`config.mk`:
```
export PLATFORM = asap7
export DESIGN_NAME = sentinel_key_injector
export DESIGN_NICKNAME = d
export VERILOG_FILES = /design/src/rtl/sentinel_key_injector.sv
export SDC_FILE = /design/constraint.sdc
export NUM_CORES = 1
export LEC_CHECK = 0
export ABC_CLOCK_PERIOD_IN_PS = 665
export BUFFER_PORTS_ARGS = -buffer_cell BUFx2_ASAP7_75t_R
export CELL_PAD_IN_SITES_DETAIL_PLACEMENT = 0
export CELL_PAD_IN_SITES_GLOBAL_PLACEMENT = 1
export CORE_MARGIN = 0.75
export CORE_UTILIZATION = 45
export CORNER = TC
export CTS_CLUSTER_DIAMETER = 15
export DETAILED_ROUTE_END_ITERATION = 7
export PLACE_DENSITY = 0.88
export SYNTH_ARGS = -nofsm -noshare
export SYNTH_HDL_FRONTEND = slang
export SYNTH_SLANG_ARGS = --single-unit
```
`constraint.sdc`:
```
# times in ps, capacitances in fF
create_clock -name clk -period 665 [get_ports clk]
set_clock_uncertainty 20 [all_clocks]
set_input_delay 133 -clock clk [delete_from_list [all_inputs] [get_ports clk]]
set_output_delay 133 -clock clk [all_outputs]
set_load 1 [all_outputs]
```
`src/rtl/sentinel_key_injector.sv`:
```
// -----------------------------------------------------------------------------
// sentinel_key_injector
//
// Presents a key to an external lock and watches the lock's 7-segment readback
// for the "unlocked" glyph. Each attempt enables the lock, waits PRESENT_DELAY
// clocks before driving the key, then allows VERIFY_TIMEOUT clocks for the
// grant glyph. Failed attempts back off for BACKOFF_CYCLES idle clocks and
// retry, up to MAX_RETRIES attempts in total. Once granted, authorization is
// held while `hold` is high and the readback keeps showing the unlocked glyph.
//
// Ports
//   clk       in   system clock, rising edge
//   rst_n     in   asynchronous active-low reset
//   start     in   single-cycle request to begin an unlock sequence
//   abort     in   cancel any sequence (highest priority)
//   hold      in   keep authorization held once granted
//   key_in    in   [7:0] key to present, sampled on an accepted start
//   seg_in    in   [7:0] lock readback: 0xC1 unlocked, 0xC7 locked
//   ena_out   out  enable to the lock
//   key_out   out  [7:0] key bus to the lock, 0x00 when not presenting
//   busy      out  a sequence is in progress
//   granted   out  lock reported unlocked and authorization is held
//   failed    out  sequence ended without (or lost) authorization
//   attempts  out  [2:0] attempts started in the current sequence
// -----------------------------------------------------------------------------
module sentinel_key_injector #(
    parameter int PRESENT_DELAY  = 6,
    parameter int VERIFY_TIMEOUT = 8,
    parameter int BACKOFF_CYCLES = 32,
    parameter int MAX_RETRIES    = 3
) (
    input  logic       clk,
    input  logic       rst_n,
    input  logic       start,
    input  logic       abort,
    input  logic       hold,
    input  logic [7:0] key_in,
    input  logic [7:0] seg_in,
    output logic       ena_out,
    output logic [7:0] key_out,
    output logic       busy,
    output logic       granted,
    output logic       failed,
    output logic [2:0] attempts
);

    localparam logic [7:0] SEG_UNLOCKED = 8'hC1;

    // Terminal counter values; the counter restarts at 0 on every state entry.
    localparam logic [7:0] ARM_LAST     = 8'(PRESENT_DELAY - 1);
    localparam logic [7:0] VERIFY_LAST  = 8'(VERIFY_TIMEOUT);
    localparam logic [7:0] BACKOFF_LAST = 8'(BACKOFF_CYCLES - 1);
    localparam logic [2:0] MAX_ATT      = 3'(MAX_RETRIES);

    typedef enum logic [2:0] {
        IDLE    = 3'd0,
        ARM     = 3'd1,
        PRESENT = 3'd2,
        GRANTED = 3'd3,
        BACKOFF = 3'd4,
        FAILED  = 3'd5
    } state_t;

    state_t     r_state;
    logic [7:0] r_cnt;
    logic [7:0] r_key;
    logic       r_miss;   // one unlocked-glyph mismatch already seen in GRANTED

    // In PRESENT the clock index counts from 1 on the first clock the key is
    // on the bus, so the timeout fires on the VERIFY_TIMEOUT-th sample.
    logic [7:0] w_present_idx;
    assign w_present_idx = r_cnt + 8'd1;

    always_ff @(posedge clk or negedge rst_n) begin
        if (!rst_n) begin
            r_state  <= IDLE;
            r_cnt    <= 8'd0;
            r_key    <= 8'h00;
            r_miss   <= 1'b0;
            ena_out  <= 1'b0;
            key_out  <= 8'h00;
            busy     <= 1'b0;
            granted  <= 1'b0;
            failed   <= 1'b0;
            attempts <= 3'd0;
        end else if (abort) begin
            // failed and attempts deliberately keep their values
            r_state <= IDLE;
            r_cnt   <= 8'd0;
            r_miss  <= 1'b0;
            ena_out <= 1'b0;
            key_out <= 8'h00;
            busy    <= 1'b0;
            granted <= 1'b0;
        end else begin
            case (r_state)
                IDLE, FAILED: begin
                    if (start) begin
                        r_state  <= ARM;
                        r_cnt    <= 8'd0;
                        r_key    <= key_in;
                        failed   <= 1'b0;
                        attempts <= 3'd1;
                        busy     <= 1'b1;
                        ena_out  <= 1'b1;
                        key_out  <= 8'h00;
                        granted  <= 1'b0;
                    end
                end

                ARM: begin
                    if (r_cnt == ARM_LAST) begin
                        r_state <= PRESENT;
                        r_cnt   <= 8'd0;
                        key_out <= r_key;
                    end else begin
                        r_cnt <= r_cnt + 8'd1;
                    end
                end

                PRESENT: begin
                    // A grant seen on the last sample wins over the timeout.
                    if (seg_in == SEG_UNLOCKED) begin
                        r_state <= GRANTED;
                        r_cnt   <= 8'd0;
                        r_miss  <= 1'b0;
                        granted <= 1'b1;
                    end else if (w_present_idx == VERIFY_LAST) begin
                        r_cnt   <= 8'd0;
                        ena_out <= 1'b0;
                        key_out <= 8'h00;
                        if (attempts >= MAX_ATT) begin
                            r_state <= FAILED;
                            failed  <= 1'b1;
                            busy    <= 1'b0;
                        end else begin
                            r_state <= BACKOFF;
                        end
                    end else begin
                        r_cnt <= w_present_idx;
                    end
                end

                BACKOFF: begin
                    if (r_cnt == BACKOFF_LAST) begin
                        r_state  <= ARM;
                        r_cnt    <= 8'd0;
                        attempts <= attempts + 3'd1;
                        ena_out  <= 1'b1;
                    end else begin
                        r_cnt <= r_cnt + 8'd1;
                    end
                end

                GRANTED: begin
                    if (!hold) begin
                        r_state <= IDLE;
                        r_cnt   <= 8'd0;
                        r_miss  <= 1'b0;
                        ena_out <= 1'b0;
                        key_out <= 8'h00;
                        busy    <= 1'b0;
                        granted <= 1'b0;
                    end else if (seg_in != SEG_UNLOCKED) begin
                        // Tolerate one glitched readback; two in a row lose the lock.
                        if (r_miss) begin
                            r_state <= FAILED;
                            r_cnt   <= 8'd0;
                            r_miss  <= 1'b0;
                            ena_out <= 1'b0;
                            key_out <= 8'h00;
                            busy    <= 1'b0;
                            granted <= 1'b0;
                            failed  <= 1'b1;
                        end else begin
                            r_miss <= 1'b1;
                        end
                    end else begin
                        r_miss <= 1'b0;
                    end
                end

                default: begin
                    r_state  <= IDLE;
                    r_cnt    <= 8'd0;
                    r_key    <= 8'h00;
                    r_miss   <= 1'b0;
                    ena_out  <= 1'b0;
                    key_out  <= 8'h00;
                    busy     <= 1'b0;
                    granted  <= 1'b0;
                    failed   <= 1'b0;
                    attempts <= 3'd0;
                end
            endcase
        end
    end

endmodule

```
==> run summary <==
total of flip-flops plus latches after synthesis - 35
Final #Nets - 323
chip width - 9.85 µm
clk slew on worst S/H paths - 38 ps
run status - complete, no violations
crit path time final - 380 ps
number of clock sinks - 35
part of the Yosys area used for sequential elements - 42.3%
Chip Height - 9.85 µm
basic-gate share of the synthesized area counting and, or, nand and nor cells - 23.2%
number of DRC markers in iteration 0 - 34
gpl congestion - 0.534
Compound-Gate Fraction of Synth Area - 24.9%
vias after detailed routing - 2311
M4 WL post-DR - 38 µm
Global Route Usage Sum - 7.43%
detailed-routing wirelength on M2 - 218 µm
Detail Route M3 WL - 283 µm
parity-gate share of the synthesized area counting xor and xnor cells - 1.02%
effective utilization at floorplan - 46.5%
global-route congestion overflow total - 0
CP required - 695 ps
Critical Path Start Type - primary input
Rows - 30
ys async rst share - 100%
area taken by flip-flops and latches - 13.3 µm²
sort of element at the end of the critical path - flip-flop
post-synthesis instance total - 236
arrival time at the worst endpoint - 410 ps
overall die area - 96.9 µm²
fin crit share - 57.2%
latest clock arrival within the worst-skew pair - 54 ps
CTS Buffer Depth - 2
family with the most delay on the worst path - simple AND/OR/NAND/NOR gates
critical path cell sequence - BUFx2 > OR4x1 > OR4x2 > AO32x1 > OR3x1 > OR5x1 > OA211x2
Rel. slew slack - 49.3%
final count of hold timing violations - 0
routed wire length - 559 µm
slowest stage delay, CP - 57 ps
Reg-to-Reg End - r_state[0]$_DFFE_PN0P_
worst setup path class - in2reg
# Post-CTS Setup Buffers - 0
DRT antenna net count - 0
crit path setup slack, layout - 285 ps
Max rail drop VDD - 1920 µV
master cell of the clock root buffer - BUFx2
main flop type after synthesis - DFFASRHQNx1
Post-Route Setup TNS - 0 ps
Fin Hold WS - 38.3 ps
power per cell area - 7900 mW/mm²
Synth Area per Inst - 0.133 µm²
CP max FO - 6
drc violations - 0
n_diodes - 0
dpl hpwl - 416 µm
layout cell share with drive strength beyond 1 - 29.4%
floorplan core area - 67.4 µm²
Max H-tree Level - 2
slowest cell on the critical path - OR4x2
maximum number of pins on one net before global-route repair - 36
RSZ-0062 raised after global routing - false
pre-CTS WS - 228 ps
wire length of the first global-routing pass - 948 µm
combined buffer and inverter count along the critical path - 1
max-capacitance violation count - 0
Worst Hold Launch - attempts[1]$_DFFE_PN0P_
growth of design area from synthesis to finish - 17.9%
Fmax achieved - 2630 MHz
Mapped Area - 31.3 µm²
biggest area consumer among synthesized cells - DFFASRHQNx1
area of combinational cells with multiple inputs - 15.4 µm²
count of cells along the worst hold path - 1
number of global-route vias before repair - 2166
topmost layer with routed signal wires - M5
Synth top area share - 42.3%
Power, Total - 0.000292 W
Setup violations, final - 0
max-slew violation count - 0
WHS Endpoint - attempts[1]$_DFFE_PN0P_
startpoint of the most critical register-to-register path - r_state[1]$_DFFE_PN0P_
first-pass detailed-route iteration total - 3
Worst Reg-to-Reg Cells - 6
pin slew with the least headroom to its limit - 162 ps
leakage power total - 24.5 nW
I/O pins - 36
most instantiated library cell after synthesis - INVx1
TritonCTS clock tree - built
adder-cell share of the synthesized area - 0%
Resize count post-CTS - 0
most instantiated cells after synthesis - INVx1, DFFASRHQNx1, AO21x1, OA21x2, AND3x1
Yosys Warn Count - 1
Via-to-Cell Ratio - 6.37
hold bufs inserted after CTS - 0
count of unique library cells instantiated by Yosys - 33
Synth area leaders - DFFASRHQNx1, AO21x1, OA21x2
worst reg2reg setup slack - 286 ps
count of buffers inserted at the top-level ports - 35
TritonCTS Buffers - 5
WL/cell - 1.54 µm
filler cell count - 384
combinational family with the most area after synthesis - compound AO/OA/AOI/OAI gates
worst min-delay path category - reg2reg
kinds of logic after synthesis:
kind of cell | after synthesis
AO/OA/AOI/OAI | 73
XOR/XNOR | 2
buffers and inverters | 51
flip-flops | 35
other | 1
AND/OR/NAND/NOR | 74
power breakdown:
| group | leakage [nW] | switching [W] | internal (W) |
|---|---|---|---|
| sequential | 5.43 | 0.0000200 | 0.0000797 |
| clock | 0.699 | 0.0000249 | 0.0000104 |
| combinational | 18.4 | 0.0000786 | 0.0000780 |
layer usage:
metal | global-route usage [%] | up-vias
M2 | 17.3 | 1266
M1 | - | 906
M5 | 2.31 | 0
M6 | 0 | 0
M3 | 14.5 | 109
M7 | 0 | -
M4 | 2.12 | 30
worst max path at each step:
| stage | from | endpoint | slack [ps] | cells past startpoint |
|---|---|---|---|---|
| final | seg_in[5] | r_state[0]$_DFFE_PN0P_ | 285 | 7 |
| after global routing | r_state[1]$_DFFE_PN0P_ | r_state[0]$_DFFE_PN0P_ | 276 | 6 |
| after CTS | seg_in[5] | r_state[0]$_DFFE_PN0P_ | 287 | 7 |
| after detailed placement | seg_in[5] | r_state[0]$_DFFE_PN0P_ | 228 | 7 |
| after global placement | seg_in[5] | r_state[0]$_DFFE_PN0P_ | 230 | 7 |
| after floorplan | seg_in[5] | key_out[0]$_DFFE_PN0P_ | 247 | 8 |
cell type report:
cell class	count	area share, %
Clock inverter	3	0.789
Multi-Input combinational cell	149	41.7
Sequential cell	35	35.9
Clock buffer	5	0.987
Tie cell	35	4.14
Tap cell	60	4.74
Timing Repair Buffer	35	6.91
Inverter	41	4.85
metrics by stage:
stage                     cell area, µm²  util, %  std cells
final                               36.9     54.8        363
after global routing                36.9     54.8        363
after CTS                           36.9     54.8        363
after detailed placement            36.3     53.9        355
after global placement              36.3     53.9        355
after floorplan                     32.8        -        270
worst register-to-register path, delay by kind of cell, from the launching register on:
family | cells | stage delay, ps
AOI/OAI and AO/OA | 1 | 36
DFF | 1 | 102
and+or+nand+nor | 5 | 219
cell usage in the layout, fill, tap and decap left out, types with 2 or more instances in the layout:
cell and count:
AND2x2 10, INVx1 41, OR4x1 6, OR3x1 7, AO32x1 2, NAND2x1 8, OAI21x1 13, DFFASRHQNx1 35
AO21x1 23, OA211x2 6, AND5x1 2, TIEHIx1 35, AND3x1 18, BUFx2 40, OR2x2 5, NOR3x1 4
AND4x1 3, AO22x1 2, OA21x2 19, OR5x1 2, AOI21x1 3, AOI211x1 2, NOR2x1 6
state kept, by name (all words and copies together) (netlist names):
name / flops
key_out: 8
failed: 1
busy: 1
attempts: 3
r_key: 8
ena_out: 1
r_state: 3
granted: 1
r_miss: 1
r_cnt: 8
(Power assumes the default switching activity.)
